### src/rtl/dds_sweep_ctrl.sv
// Frequency-sweep sequencer: steps the DDS tuning word from start to stop with a programmable
// dwell per value, in single, sawtooth, triangle or hold modes.
module dds_sweep_ctrl #(
    parameter int unsigned FTW_W   = 16,
    parameter int unsigned DWELL_W = 16
) (
    input  logic               clk,
    input  logic               rst,
    input  logic               start,
    input  logic               abort,
    input  logic [1:0]         mode,
    input  logic [FTW_W-1:0]   ftw_start,
    input  logic [FTW_W-1:0]   ftw_stop,
    input  logic [FTW_W-1:0]   ftw_step,
    input  logic [DWELL_W-1:0] dwell,
    output logic [FTW_W-1:0]   ftw,
    output logic               ftw_load,
    output logic               busy,
    output logic               done,
    output logic               dir,
    output logic               err
);

    typedef enum logic [0:0] {StIdle, StRun} state_e;
    typedef enum logic [1:0] {ModeSingle, ModeSaw, ModeTri, ModeHold} mode_e;

    state_e             state_q, state_d;
    mode_e              mode_q, mode_d;
    logic [FTW_W-1:0]   start_q, start_d;
    logic [FTW_W-1:0]   stop_q, stop_d;
    logic [FTW_W-1:0]   step_q, step_d;
    logic [DWELL_W-1:0] dwell_q, dwell_d;
    logic [DWELL_W-1:0] cnt_q, cnt_d;
    logic [FTW_W-1:0]   ftw_q, ftw_d;
    logic               ftw_load_q, ftw_load_d;
    logic               busy_q, busy_d;
    logic               done_q, done_d;
    logic               dir_q, dir_d;
    logic               err_q, err_d;

    // Extra bit on both paths catches carry-out / borrow so the result clamps instead of wrapping.
    logic [FTW_W:0]   up_sum;
    logic [FTW_W:0]   dn_diff;
    logic [FTW_W-1:0] up_val;
    logic [FTW_W-1:0] dn_val;

    assign up_sum  = {1'b0, ftw_q} + {1'b0, step_q};
    assign dn_diff = {1'b0, ftw_q} - {1'b0, step_q};
    assign up_val  = (up_sum[FTW_W] || (up_sum[FTW_W-1:0] > stop_q)) ? stop_q
                                                                       : up_sum[FTW_W-1:0];
    assign dn_val  = (dn_diff[FTW_W] || (dn_diff[FTW_W-1:0] < start_q)) ? start_q
                                                                          : dn_diff[FTW_W-1:0];

    logic [FTW_W-1:0] adv_ftw;
    logic             adv_dir;
    logic             adv_done;

    // Value and direction the sweep moves to at the end of the current dwell.
    always_comb begin
        adv_ftw  = ftw_q;
        adv_dir  = dir_q;
        adv_done = 1'b0;
        if (mode_q != ModeHold) begin
            if (!dir_q) begin
                if (ftw_q < stop_q) begin
                    adv_ftw = up_val;
                end else begin
                    case (mode_q)
                        ModeSingle: adv_done = 1'b1;
                        ModeSaw:    adv_ftw  = start_q;
                        ModeTri: begin
                            adv_dir = 1'b1;
                            adv_ftw = dn_val;
                        end
                        default: adv_ftw = ftw_q;
                    endcase
                end
            end else begin
                if (ftw_q > start_q) begin
                    adv_ftw = dn_val;
                end else begin
                    adv_dir = 1'b0;
                    adv_ftw = up_val;
                end
            end
        end
    end

    always_comb begin
        state_d    = state_q;
        mode_d     = mode_q;
        start_d    = start_q;
        stop_d     = stop_q;
        step_d     = step_q;
        dwell_d    = dwell_q;
        cnt_d      = cnt_q;
        ftw_d      = ftw_q;
        ftw_load_d = 1'b0;
        busy_d     = busy_q;
        done_d     = 1'b0;
        dir_d      = dir_q;
        err_d      = 1'b0;

        unique case (state_q)
            StIdle: begin
                if (start && !abort) begin
                    if (ftw_stop < ftw_start) begin
                        err_d = 1'b1;
                    end else begin
                        mode_d     = mode_e'(mode);
                        start_d    = ftw_start;
                        stop_d     = ftw_stop;
                        step_d     = ftw_step;
                        dwell_d    = dwell;
                        cnt_d      = '0;
                        ftw_d      = ftw_start;
                        ftw_load_d = 1'b1;
                        busy_d     = 1'b1;
                        dir_d      = 1'b0;
                        state_d    = StRun;
                    end
                end
            end
            StRun: begin
                if (abort) begin
                    busy_d  = 1'b0;
                    state_d = StIdle;
                end else if (cnt_q == dwell_q) begin
                    cnt_d = '0;
                    if (adv_done) begin
                        busy_d  = 1'b0;
                        done_d  = 1'b1;
                        state_d = StIdle;
                    end else begin
                        ftw_d      = adv_ftw;
                        dir_d      = adv_dir;
                        ftw_load_d = (adv_ftw != ftw_q);
                    end
                end else begin
                    cnt_d = cnt_q + DWELL_W'(1);
                end
            end
            default: state_d = StIdle;
        endcase
    end

    always_ff @(posedge clk) begin
        if (rst) begin
            state_q    <= StIdle;
            mode_q     <= ModeSingle;
            start_q    <= '0;
            stop_q     <= '0;
            step_q     <= '0;
            dwell_q    <= '0;
            cnt_q      <= '0;
            ftw_q      <= '0;
            ftw_load_q <= 1'b0;
            busy_q     <= 1'b0;
            done_q     <= 1'b0;
            dir_q      <= 1'b0;
            err_q      <= 1'b0;
        end else begin
            state_q    <= state_d;
            mode_q     <= mode_d;
            start_q    <= start_d;
            stop_q     <= stop_d;
            step_q     <= step_d;
            dwell_q    <= dwell_d;
            cnt_q      <= cnt_d;
            ftw_q      <= ftw_d;
            ftw_load_q <= ftw_load_d;
            busy_q     <= busy_d;
            done_q     <= done_d;
            dir_q      <= dir_d;
            err_q      <= err_d;
        end
    end

    assign ftw      = ftw_q;
    assign ftw_load = ftw_load_q;
    assign busy     = busy_q;
    assign done     = done_q;
    assign dir      = dir_q;
    assign err      = err_q;

endmodule

### config.mk
export PLATFORM = asap7
export DESIGN_NAME = dds_sweep_ctrl
export DESIGN_NICKNAME = d
export VERILOG_FILES = /design/src/rtl/dds_sweep_ctrl.sv
export SDC_FILE = /design/constraint.sdc
export NUM_CORES = 1
export LEC_CHECK = 0
export ABC_AREA = 1
export BUFFER_PORTS_ARGS = -buffer_cell BUFx4_ASAP7_75t_R
export CAP_MARGIN = 20
export CORE_ASPECT_RATIO = 0.5
export CORE_MARGIN = 2.5
export CORE_UTILIZATION = 50
export CORNER = TC
export DETAILED_ROUTE_END_ITERATION = 10
export HOLD_SLACK_MARGIN = 10.0
export PLACE_DENSITY = 0.7
export SYNTH_ARGS = -nofsm -noshare
export SYNTH_HDL_FRONTEND = slang
export SYNTH_SLANG_ARGS = --single-unit
### constraint.sdc
# times in ps, capacitances in fF
create_clock -name clk -period 1620 [get_ports clk]
set_input_delay 162 -clock clk [delete_from_list [all_inputs] [get_ports clk]]
set_output_delay 162 -clock clk [all_outputs]
set_load 10 [all_outputs]
# == Word-level counts from Yosys, hierarchy flattened ==
# Cells that the tools add are included.
# W data, S select, Z words.
# word_totals
out_inout_bits,21
input_bits,70
regBits,104
romBits,0
mem_count,0
mem_bits_rw,0
latchBits,0
# classes
n_eq_ne,13
magnitude_cmp,5
multipliers,0
mux,51
n_addsub,3
bitwise_logic,4
reduce_logical,12
shift,0
div,0
# ops
op,count
$mux W16,15
$pmux W16 S2,3
$lt A16 B16 Y1,3
$gt A16 B16 Y1,2
$mux W1,29
$add A16 B16 Y17,1
$sub A16 B16 Y17,1
$add A16 B1 Y16 const B,1
$eq A16 B16 Y1,1
$ne A16 B16 Y1,1
$ne A2 B2 Y1 const B,5
$pmux W1 S2,4
$ne A3 B2 Y1 const B,2
$reduce_and A3 Y1,2
$reduce_and A6 Y1,1
$reduce_and A5 Y1,1
$ne A2 B1 Y1 const B,2
$not A1 Y1,4
$reduce_and A4 Y1,1
$reduce_or A4 Y1,1
$reduce_or A3 Y1,1
$eq A2 B1 Y1 const B,1
$eq A2 B2 Y1 const B,1
$logic_not A2 Y1,1
3 further kinds,4

# == Longest topological paths before layout ==
# Gate-level depths: netlist of the first run.
# logic_depth
depth_word,13
ltp_mapped,28

# == Worst setup path before layout of the first run ==
# No wires, ideal clock.
# synth_path
kind,register to register
startpoint,reg ftw_q[0] (netlist: ftw[0])
endpoint,reg ftw_load_q (netlist: ftw_load)
setup_time_ps,20.7
synth_period_minus_slack_ps,608.6
n_path_buf,2
path_stages_with_launch,28
slack_ps,1011.4
arrival_ps,587.9
t_required_ps,1599.3
cell_sequence,DFFHQNx1 -> BUFx4f -> INVx4 -> NOR2x1 -> FAx1 -> INVx1 -> NOR2x1 -> OAI21x1 -> OAI21x1 -> AOI21x1 -> XOR2x2 -> XOR2x1 -> INVx1 -> NOR2x1 -> NAND2x2 -> NOR2x1 -> OAI21x1 -> BUFx6f -> NAND2x1 -> NAND2x1 -> AOI21x1 -> AOI21x1 -> XOR2x2 -> NAND2x1 -> NOR2x1 -> NAND2x1 -> OAI21x1 -> AOI21x1
# synth_between
elab_chain_len,13
# synth_lines
item,line_no,text
from (decl),34,"logic [FTW_W-1:0] ftw_q, ftw_d;"
from (signal assigned),170,ftw_q <= ftw_d;
$sub A16 B16 Y17,48,"assign dn_diff = {1'b0, ftw_q} - {1'b0, step_q};"
$lt A16 B16 Y1,51,assign dn_val = (dn_diff[FTW_W] || (dn_diff[FTW_W-1:0] < start_q)) ? start_q
$logic_or A1 B1 Y1,51,
$mux W16,51,
$pmux W16 S2,68,case (mode_q)
$mux W16,65,if (ftw_q < stop_q) begin
$mux W16,64,if (!dir_q) begin
$mux W16,63,if (mode_q != ModeHold) begin
$ne A16 B16 Y1,137,ftw_load_d = (adv_ftw != ftw_q);
$mux W1 (*),130,if (adv_done) begin
$mux W1 (*),128,end else if (cnt_q == dwell_q) begin
$mux W1 (*),125,if (abort) begin
$pmux W1 S2 (*),104,unique case (state_q)
to (signal assigned),171,ftw_load_q <= ftw_load_d;
to (decl),35,"logic ftw_load_q, ftw_load_d;"
# Every way passes the cells marked *; elsewhere a longest branch is shown, timed or not.
# A chain may end at the register's enable or synchronous reset.

# == Final worst setup path of the first run ==
# Ends and elaborated chain as after synthesis.

==> results of run 1 <==
-- worst paths after layout --
path               start       end  slack [ps]
setup / recovery  ftw[0]  ftw_load         792
hold / removal      busy      busy          62
setup reg to reg  ftw[0]  ftw_load         792
hold reg to reg     busy      busy          62
-- report_power, final --
part / internal, mW / switching [mW]
clock: 0.0231 / 0.0350
combinational: 0.0826 / 0.140
sequential: 0.0819 / 0.00922
total: 0.188 / 0.184
-- state kept, by name, summed over array words and instances (netlist names) --
register  count
ftw_load      1
done          1
dir           1
step_q       16
mode_q        2
state_q       1
dwell_q      16
start_q      16
cnt_q        16
err           1
stop_q       16
busy          1
ftw          16
-- layout make-up --
class                           count  area, um^2  share of cell area
Multi-Input combinational cell   1155         127               0.691
Sequential cell                   104        30.3               0.165
Timing Repair Buffer               96        9.94              0.0541
Inverter                          210        9.45              0.0514
Tap cell                          121        3.53              0.0192
Clock inverter                      7        2.00              0.0109
Clock buffer                        9        1.57             0.00857
-- metrics by stage --
stage / worst slack, ps / util / total power, mW / std cells
6_report: 792 / 0.539 / 0.372 / 1702
2_1_floorplan: 1011 / - / 0.291 / 1550
3_3_place_gp: 821 / 0.527 / 0.310 / 1684
5_1_grt: 766 / 0.539 / 0.384 / 1702
4_1_cts: 809 / 0.539 / 0.371 / 1702
3_5_place_dp: 812 / 0.528 / 0.315 / 1686
-- layer usage --
metal  vias up  routed length (um)
M1        5138                   -
M2        7336                1600
M3         781                2140
M4         133                 432
M5           2                 168
M6           0                   0
M7           -                   0
-- logic make-up (layout without fill, tap and decap cells) --
kind of cell | Yosys count | count (layout) | share of synthesized area
xor+xnor | 87 | 87 | 0.0809
simple gates | 517 | 517 | 0.289
compound gates | 537 | 537 | 0.349
buf+inv | 291 | 322 | 0.0961
flops | 104 | 104 | 0.174
fa+ha+maj | 14 | 14 | 0.0114
-- synth_stat cells, types with 26 or more instances --
cell / number / share of area
NOR3x1_ASAP7_75t_R: 29 / 0.027
OA21x2_ASAP7_75t_R: 133 / 0.078
NAND3x1_ASAP7_75t_R: 26 / 0.024
BUFx2_ASAP7_75t_R: 49 / 0.021
NAND2x1_ASAP7_75t_R: 221 / 0.11
INVx1_ASAP7_75t_R: 196 / 0.049
DFFHQNx1_ASAP7_75t_R: 104 / 0.17
AND2x2_ASAP7_75t_R: 39 / 0.020
AO21x1_ASAP7_75t_R: 40 / 0.020
OAI21x1_ASAP7_75t_R: 117 / 0.078
AOI21x1_ASAP7_75t_R: 164 / 0.11
OA211x2_ASAP7_75t_R: 38 / 0.025
NOR2x1_ASAP7_75t_R: 152 / 0.076
XOR2x2_ASAP7_75t_R: 44 / 0.041
XNOR2x2_ASAP7_75t_R: 35 / 0.032
-- critical path, stage by stage, from the launching register on --
cell and delay, ps:
DFFHQNx1_ASAP7_75t_R 88, NOR2x1_ASAP7_75t_R 28, INVx1_ASAP7_75t_R 17, FAx1_ASAP7_75t_R 45, NAND2x1_ASAP7_75t_R 19, AOI21x1_ASAP7_75t_R 35
NAND3x1_ASAP7_75t_R 36, AOI21x1_ASAP7_75t_R 29, OAI21x1_ASAP7_75t_R 29, AO22x1_ASAP7_75t_R 109, INVx1_ASAP7_75t_R 155, NOR3x1_ASAP7_75t_R 55
OAI21x1_ASAP7_75t_R 22, AOI21x1_ASAP7_75t_R 20, XOR2x1_ASAP7_75t_R 28, NAND2x1_ASAP7_75t_R 20, NOR2x1_ASAP7_75t_R 19, NAND2x1_ASAP7_75t_R 20
OAI21x1_ASAP7_75t_R 13, AOI21x1_ASAP7_75t_R 12
==> flow_summary.ini, run 1 <==
[run_status]
outcome = complete, no violations

[setup_path]
crit_type = flip-flop to flip-flop
start_kind = flip-flop
crit_fanout = 17
timing.critical_path.to_type = flip-flop
worstPathRequired_ps = 1665
r2r_cells = 19
critPathArrivalTime_ps = 873

[finish]
fill_cells = 1849
num-nets-final = 1648
finalInstanceArea_um2 = 184
layout_commonest_cell = NAND2x1_ASAP7_75t_R
fraction_of_layout_cells_with_a_size_suffix_above_1 = 0.281
synthToLayoutAreaGrowth_pct = 5.63
antenna_cells_inserted = 0
highest_count_cells_in_the_layout_ignoring_fill_and_taps = 221 x NAND2x1_ASAP7_75t_R, 195 x INVx1_ASAP7_75t_R, 164 x AOI21x1_ASAP7_75t_R, 152 x NOR2x1_ASAP7_75t_R, 133 x OA21x2_ASAP7_75t_R

[route]
via_count = 13390
detail_route.wirelength_mm = 4.34
ant_nets = 0
route.detailed.wl_per_inst_um = 2.55
detail_route.iter0.violations = 151
drc = 0
first_pass_iters = 4
drt-vias-per-instance = 7.87

[global_route]
use_m3 = 0.188
grt_use_m2 = 0.196
globalRoute.busiestLayer = M2
m4_track_demand_over_resource = 0.0272
grt_pass1_wl_mm = 6.56
global_route.usage.total = 0.0903
globalRouteOverflowTotal = 0
pin_count_of_the_biggest_net_entering_global_routing = 94
vias_in_the_first_global_route = 12229

[synthesis]
synth.cell_area_um2 = 174
syn_nets = 1622
ffs_w_async_s_r_synth = 0
ys_seq_area_frac = 0.174
postSynthCellCount = 1550
ys_dominant_reg_cell = DFFHQNx1_ASAP7_75t_R
synth.ff_latch_count = 104
synth_warnings = 1
syn_area_per_cell_um2 = 0.112
yosysUniqueCellTypes = 41

[sta]
final_period_minus_worst_setup_slack_ps = 828
clock-skew-final_ps = 6.00
fin_crit_sh = 0.511
hold_ws_ps = 62.3
final-hold-violation-count = 0
slew_viol_final = 0
setup-tns-final_ps = 0
tightestPinTransition_ps = 231
setup_viol = 0
max_slew_margin = 0.279
fmax_mhz = 1210
rsz0062_at_grt = false

[pwr]
largest_voltage_drop_on_the_vdd_net_mv = 0.954
power_density_nw_per_um2 = 2020
power_leakage_nw = 166

[floorplan]
row_count = 48
floorplan.initialDensity = 0.510
boundaryPins = 91
fp.dieArea_um2 = 571
floorplan.die.height_um = 18.2
core_region_area_um2 = 341
dieWidth_um = 31.4

[clock_network]
cts_repair_resize_count = 0
cts_buffer_depth = 2
clk_latency_ps = 62
cts-buffers-inserted = 9
clock_sink_count = 104
clockRootBuffer = BUFx8_ASAP7_75t_R
cts_tree = done
clkTransAtPathRegs_ps = 24
ctsHoldBuffers = 0
clock_tree.htree_level_count = 3
post-cts-setup-buffer-count = 0

[worst_hold_path]
timing.hold.worst.class = flip-flop to flip-flop
min_delay_path_depth = 1

[flow_run]
max-cap-violations = 0

[placement]
hpwl_mm = 3.51
gp_routability_congestion = 0.629
postPlaceCellArea_um2 = 180
buffers_on_ports = 90
Power figures use the tool's default switching activity.
==> run 2: changes to the inputs <==
--- a/config.mk
+++ b/config.mk
@@ -5,7 +5,7 @@
 export SDC_FILE = /design/constraint.sdc
 export NUM_CORES = 1
 export LEC_CHECK = 0
-export ABC_AREA = 1
+export ABC_AREA = 0
 export BUFFER_PORTS_ARGS = -buffer_cell BUFx4_ASAP7_75t_R
 export CAP_MARGIN = 20
 export CORE_ASPECT_RATIO = 0.5
==> constraint.sdc (replaced) <==
# times in ps, capacitances in fF
create_clock -name clk -period 800 [get_ports clk]
set_input_delay 80 -clock clk [delete_from_list [all_inputs] [get_ports clk]]
set_output_delay 80 -clock clk [all_outputs]
set_load 10 [all_outputs]
==> run 2 against run 1 <==
Compared with the run above:
- power rose by 97%
- hold slack worse by 14 ps
- global-route usage up 0.64 points
- sequential power increased by 110%
- flip-flop and latch count stayed put
- register-to-register slack lost 750 ps
- first-iteration DRC count grew to 3.2 times the previous value
- critical endpoint unchanged
- largest power group unchanged
==> flow_summary.ini, run 2 <==
[run_status]
outcome = complete, no violations

[synthesis]
synth.area.top_cells = DFFHQNx1_ASAP7_75t_R 19%, OA211x2_ASAP7_75t_R 9.1%, XNOR2x2_ASAP7_75t_R 7.7%
synth.cell_area_um2 = 156
netlist.top_cell.by_area = DFFHQNx1_ASAP7_75t_R
synth_warnings = 1
yosysUniqueCellTypes = 54
ys_seq_area_frac = 0.195
ys_dominant_reg_cell = DFFHQNx1_ASAP7_75t_R
synth-simple-area-share = 0.252
post_synth_most_frequent_cells = 129 x NAND2x1_ASAP7_75t_R, 121 x OA211x2_ASAP7_75t_R, 104 x DFFHQNx1_ASAP7_75t_R
synth_comb_area_leader = compound AO/OA/AOI/OAI gates
ffs_w_async_s_r_synth = 0
synth.ff_latch_count = 104
postSynthCellCount = 1251
syn_area_per_cell_um2 = 0.125
post_synth_fa_ha_maj_area_fraction = 0.0237
synth_xor_xnor_area_share = 0.102
synthDominantCellAreaShare = 0.195
yosys.cell_count.top_type = NAND2x1_ASAP7_75t_R
syn_nets = 1323
share_of_the_synthesized_area_in_compound_gates_ao_oa_aoi_oai = 0.341

[sta]
rsz0062_at_grt = false
setup-tns-final_ps = 0
max_slew_margin = 0.251
clock-skew-final_ps = 7.74
fmax_mhz = 1320
setup_viol = 0
slew_viol_final = 0
final_period_minus_worst_setup_slack_ps = 759
tightestPinTransition_ps = 240
final-hold-violation-count = 0
fin_crit_sh = 0.949

[clock_network]
cts_tree = done
clk_latency_ps = 64
ctsHoldBuffers = 0
clockRootBuffer = BUFx8_ASAP7_75t_R
cts_buffer_depth = 2
post-cts-setup-buffer-count = 0
cts_repair_resize_count = 0
clock_sink_count = 104
clkTransAtPathRegs_ps = 28
cts-buffers-inserted = 9
clock_tree.htree_level_count = 3

[pwr]
intPower_mw = 0.419
power.net_switching_mw = 0.314
power_leakage_nw = 147
clkPwrFrac = 0.173
power.share.combinational = 0.568
largest_voltage_drop_on_the_vdd_net_mv = 1.33
power_density_nw_per_um2 = 4510
seq_power_share = 0.260
power.share.switching = 0.429

[setup_path]
timing.critical_path.to_type = flip-flop
worstPathRequired_ps = 855
worst_setup_path_startpoint = ftw[0]
crit_type = flip-flop to flip-flop
setup.reg_to_reg.worst_slack_ps = 41
crit_fanout = 12
critPathArrivalTime_ps = 814
start_kind = flip-flop
rr_startpoint = ftw[0]

[route]
via_count = 12782
route.detailed.wl_per_inst_um = 3.23
first_pass_iters = 4
drt-vias-per-instance = 9.42
detail_route.wirelength_mm = 4.38
drc = 0
drt-m2-wl_mm = 1.63
m3_length_mm = 1.96
m4_length_um = 619
detail_route.iter0.violations = 476
ant_nets = 0

[placement]
buffers_on_ports = 90
hpwl_mm = 3.39
gp_routability_congestion = 0.633

[floorplan]
core_region_area_um2 = 302
floorplan.die.height_um = 17.5
row_count = 45
fp.dieArea_um2 = 524
dieWidth_um = 30.0
floorplan.initialDensity = 0.515
boundaryPins = 91

[finish]
multi_input_area_um2 = 112
fill_cells = 1558
num-nets-final = 1334
fraction_of_layout_cells_with_a_size_suffix_above_1 = 0.455
layout_commonest_cell = NAND2x1_ASAP7_75t_R
seq_area_um2 = 30.3
highest_count_cells_in_the_layout_ignoring_fill_and_taps = 129 x NAND2x1_ASAP7_75t_R, 121 x OA211x2_ASAP7_75t_R, 104 x DFFHQNx1_ASAP7_75t_R, 90 x BUFx4_ASAP7_75t_R, 79 x INVx1_ASAP7_75t_R
synthToLayoutAreaGrowth_pct = 4.37
utilization = 0.538
antenna_cells_inserted = 0

[global_route]
pin_count_of_the_biggest_net_entering_global_routing = 85
globalRouteOverflowTotal = 0
vias_in_the_first_global_route = 11032
global_route.usage.total = 0.0967
grt_pass1_wl_mm = 6.34

[worst_hold_path]
hold_path.startpoint = start
timing.hold.worst.class = input port to flip-flop

[flow_run]
max-cap-violations = 0
run 2: worst paths after layout:
kind | endpoint | cells past startpoint
setup / recovery | ftw_load | 17
hold / removal | err | 2
setup reg to reg | ftw_load | 17
hold reg to reg | cnt_q[11] | 2
run 2: kinds of logic (layout without fill, tap and decap cells):
| kind of cell | count (synthesis) | after routing |
|---|---|---|
| adders and majority gates | 27 | 27 |
| and+or+nand+nor | 426 | 426 |
| AOI/OAI and AO/OA | 400 | 400 |
| buffers and inverters | 195 | 211 |
| xor gates and xnor gates | 99 | 99 |
| DFF | 104 | 104 |
run 2: layout make-up:
type,instances,share of cell area
inverters,93,0.0269
well taps,90,0.0161
clock buffers,11,0.0136
multi-input cells,952,0.689
clock inverters,5,0.00484
flip-flops and latches,104,0.186
repair buffers,102,0.0633
run 2: stage by stage:
stage          instance area, um^2  cells  worst slack, ps  total power [mW]  hold WS (ps)
2_1_floorplan                  156   1251              153             0.558          69.2
3_3_place_gp                   160   1341             72.3             0.602          71.5
3_5_place_dp                   160   1341             66.9             0.603          71.7
4_1_cts                        163   1357             60.0             0.726          46.6
5_1_grt                        163   1357             30.7             0.748          44.9
6_report                       163   1357             40.7             0.733          47.9
run 2: worst max-delay path: stages (launching register included):
cell and delay [ps]:
DFFHQNx1_ASAP7_75t_R 97, INVx2_ASAP7_75t_R 33, NOR2x1_ASAP7_75t_R 21, FAx1_ASAP7_75t_R 31, MAJx2_ASAP7_75t_R 44, OA211x2_ASAP7_75t_R 40, OA211x2_ASAP7_75t_R 41, OR4x1_ASAP7_75t_R 40
OA21x2_ASAP7_75t_R 19, OA211x2_ASAP7_75t_R 40, AO32x1_ASAP7_75t_R 61, AOI22x1_ASAP7_75t_R 81, OA211x2_ASAP7_75t_R 50, OA211x2_ASAP7_75t_R 36, NOR3x1_ASAP7_75t_R 18, AO221x1_ASAP7_75t_R 41
AO211x2_ASAP7_75t_R 25, OA31x2_ASAP7_75t_R 23
run 2: routing by layer:
layer	global-route usage	up-vias	share of wire
M1	-	4571	-
M2	0.227	6992	0.37
M3	0.182	1075	0.45
M4	0.0373	137	0.14
M5	0.0227	7	0.037
M6	0	0	0.0021
M7	0	-	0
run 2: power by group through the flow:
| stage | clock [mW] | combinational (mW) | sequential [mW] |
|---|---|---|---|
| 6_report | 0.126 | 0.416 | 0.190 |
| 3_5_place_dp | 0 | 0.407 | 0.196 |
| 2_1_floorplan | 0 | 0.378 | 0.181 |
| 4_1_cts | 0.127 | 0.409 | 0.190 |
| 5_1_grt | 0.131 | 0.426 | 0.191 |
| 3_3_place_gp | 0 | 0.406 | 0.196 |
==> run 3: changes to the inputs <==
--- a/config.mk
+++ b/config.mk
@@ -8,7 +8,7 @@
 export ABC_AREA = 0
 export BUFFER_PORTS_ARGS = -buffer_cell BUFx4_ASAP7_75t_R
 export CAP_MARGIN = 20
-export CORE_ASPECT_RATIO = 0.5
+export CORE_ASPECT_RATIO = 0.9
 export CORE_MARGIN = 2.5
 export CORE_UTILIZATION = 50
 export CORNER = TC
==> run 3 against run 2 <==
Compared with the run above:
- critical path type unchanged
- final area increased by 0.18%
- register-to-register slack improved by 18 ps
- largest power group unchanged
- critical endpoint unchanged
- setup slack gained 18 ps
- core utilization fell by 0.36 points
==> flow_summary.ini, run 3 (synthesis gave the netlist of run 2 again) <==
[global_route]
globalRouteOverflowTotal = 0
grt_pass1_wl_mm = 6.21
pin_count_of_the_biggest_net_entering_global_routing = 75
vias_in_the_first_global_route = 10795
global_route.usage.total = 0.0946

[clock_network]
ctsHoldBuffers = 0
cts_buffer_depth = 2
clock_sink_count = 104
post-cts-setup-buffer-count = 0
cts_repair_resize_count = 0
cts_tree = done
clock_tree.htree_level_count = 3
cts-buffers-inserted = 9
clk_latency_ps = 74
clkTransAtPathRegs_ps = 34
clockRootBuffer = BUFx4_ASAP7_75t_R

[pwr]
intPower_mw = 0.389
power.net_switching_mw = 0.304
largest_voltage_drop_on_the_vdd_net_mv = 1.44
power.share.combinational = 0.596
power.share.switching = 0.439
power_density_nw_per_um2 = 4250
seq_power_share = 0.273
power_leakage_nw = 145
clkPwrFrac = 0.131

[sta]
fin_crit_sh = 0.927
setup_ws_ps = 58.3
final_period_minus_worst_setup_slack_ps = 742
rsz0062_at_grt = false
hold_ws_ps = 33.2
max_slew_margin = 0.182
slew_viol_final = 0
tightestPinTransition_ps = 262
setup-tns-final_ps = 0
clock-skew-final_ps = 6.67
final-hold-violation-count = 0
setup_viol = 0
fmax_mhz = 1350

[setup_path]
start_kind = flip-flop
worstPathRequired_ps = 873
setup.reg_to_reg.worst_slack_ps = 58
timing.critical_path.buf_inv = 1
critPathArrivalTime_ps = 814
critical-path-top-cell-by-count = OR4x1_ASAP7_75t_R
cp_cell_sequence = XNOR2x2 -> OR4x1 -> OA211x2 -> OR3x1 -> AND3x1 -> XNOR2x2 -> NAND3x1 -> OR4x1 -> NAND2x1 -> OAI21x1 -> BUFx3 -> OR3x1 -> AND4x1 -> OR4x1 -> OR4x1 -> OA31x2
kind_of_cell_adding_the_most_delay_to_the_critical_path = simple AND/OR/NAND/NOR gates
cp_slowest_stage_delay_ps = 106
crit_type = flip-flop to flip-flop
timing.critical_path.to_type = flip-flop
crit_fanout = 15
timing.critical_path.slowest_stage_cell = DFFHQNx1_ASAP7_75t_R

[floorplan]
core_region_area_um2 = 305
row_count = 61
floorplan.initialDensity = 0.511
floorplan.die.height_um = 21.7
boundaryPins = 91
fp.dieArea_um2 = 513
dieWidth_um = 23.6

[route]
detail_route.wirelength_mm = 4.22
drt-vias-per-instance = 9.03
ant_nets = 0
first_pass_iters = 4
drc = 0
detail_route.iter0.violations = 334
route.detailed.wl_per_inst_um = 3.04
via_count = 12559

[placement]
buffers_on_ports = 90
hpwl_mm = 3.28
placement.setup.worst_slack_ps = 76.5
gp_routability_congestion = 0.632
placed_instance_count = 1376

[finish]
multi_input_area_um2 = 112
antenna_cells_inserted = 0
fraction_of_layout_cells_with_a_size_suffix_above_1 = 0.455
instances_no_fill = 1391
highest_count_cells_in_the_layout_ignoring_fill_and_taps = 129 x NAND2x1_ASAP7_75t_R, 121 x OA211x2_ASAP7_75t_R, 104 x DFFHQNx1_ASAP7_75t_R, 99 x BUFx4_ASAP7_75t_R, 79 x INVx1_ASAP7_75t_R
num-nets-final = 1337
utilization = 0.534
seq_area_um2 = 30.3
layout_commonest_cell = NAND2x1_ASAP7_75t_R
synthToLayoutAreaGrowth_pct = 4.56
fill_cells = 1613

[flow_run]
max-cap-violations = 0

[worst_hold_path]
timing.hold.worst.class = input port to flip-flop

[run_status]
outcome = complete, no violations
==> run 3: cell count changes in the layout (fill, tap and decap cells not counted), sizes merged <==
cell,delta
BUF,+2
CKINVDC,+1
INV,-1
==> run 3: final timing paths <==
path	from	end	cells after the start
hold / removal	start	err	2
setup reg to reg	ftw[4]	ftw_load	16
setup / recovery	ftw[4]	ftw_load	16
hold reg to reg	cnt_q[11]	cnt_q[11]	2
==> run 3: final cells by class <==
type                       instances  area share
multi-input combinational        952       0.687
sequential                       104       0.186
timing repair buffer             105      0.0648
inverter                          93      0.0268
tap                              122      0.0218
clock buffer                      10     0.00689
clock inverter                     5     0.00600
==> run 3: worst reg2reg max path: cells and delay by family, from the launching register on <==
family,cells,stage delay (ps)
AO/OA/AOI/OAI,3,139
XOR/XNOR,2,106
buffers and inverters,1,48
flip-flops,1,106
AND/OR/NAND/NOR,10,343
==> run 3: power groups by stage <==
stage / Sequential, mW / Clock, mW / Combinational [mW]
global placement: 0.196 / 0 / 0.404
global route: 0.190 / 0.0964 / 0.425
finish: 0.189 / 0.0911 / 0.413
detailed placement: 0.196 / 0 / 0.405
CTS: 0.189 / 0.0922 / 0.406
floorplan: 0.181 / 0 / 0.378
==> run 3: metrics by stage <==
stage	power [mW]	area, um^2
finish	0.693	163
global route	0.711	163
CTS	0.687	163
detailed placement	0.600	161
global placement	0.599	161
floorplan	0.558	156
==> run 3: routing by layer <==
| layer | wire [um] | up-vias | global-route usage |
|---|---|---|---|
| M2 | 1600 | 6897 | 0.221 |
| M1 | - | 4578 | - |
| M7 | 0 | - | 0 |
| M3 | 1920 | 948 | 0.177 |
| M4 | 509 | 134 | 0.0340 |
| M5 | 190 | 2 | 0.0297 |
| M6 | 1 | 0 | 0 |
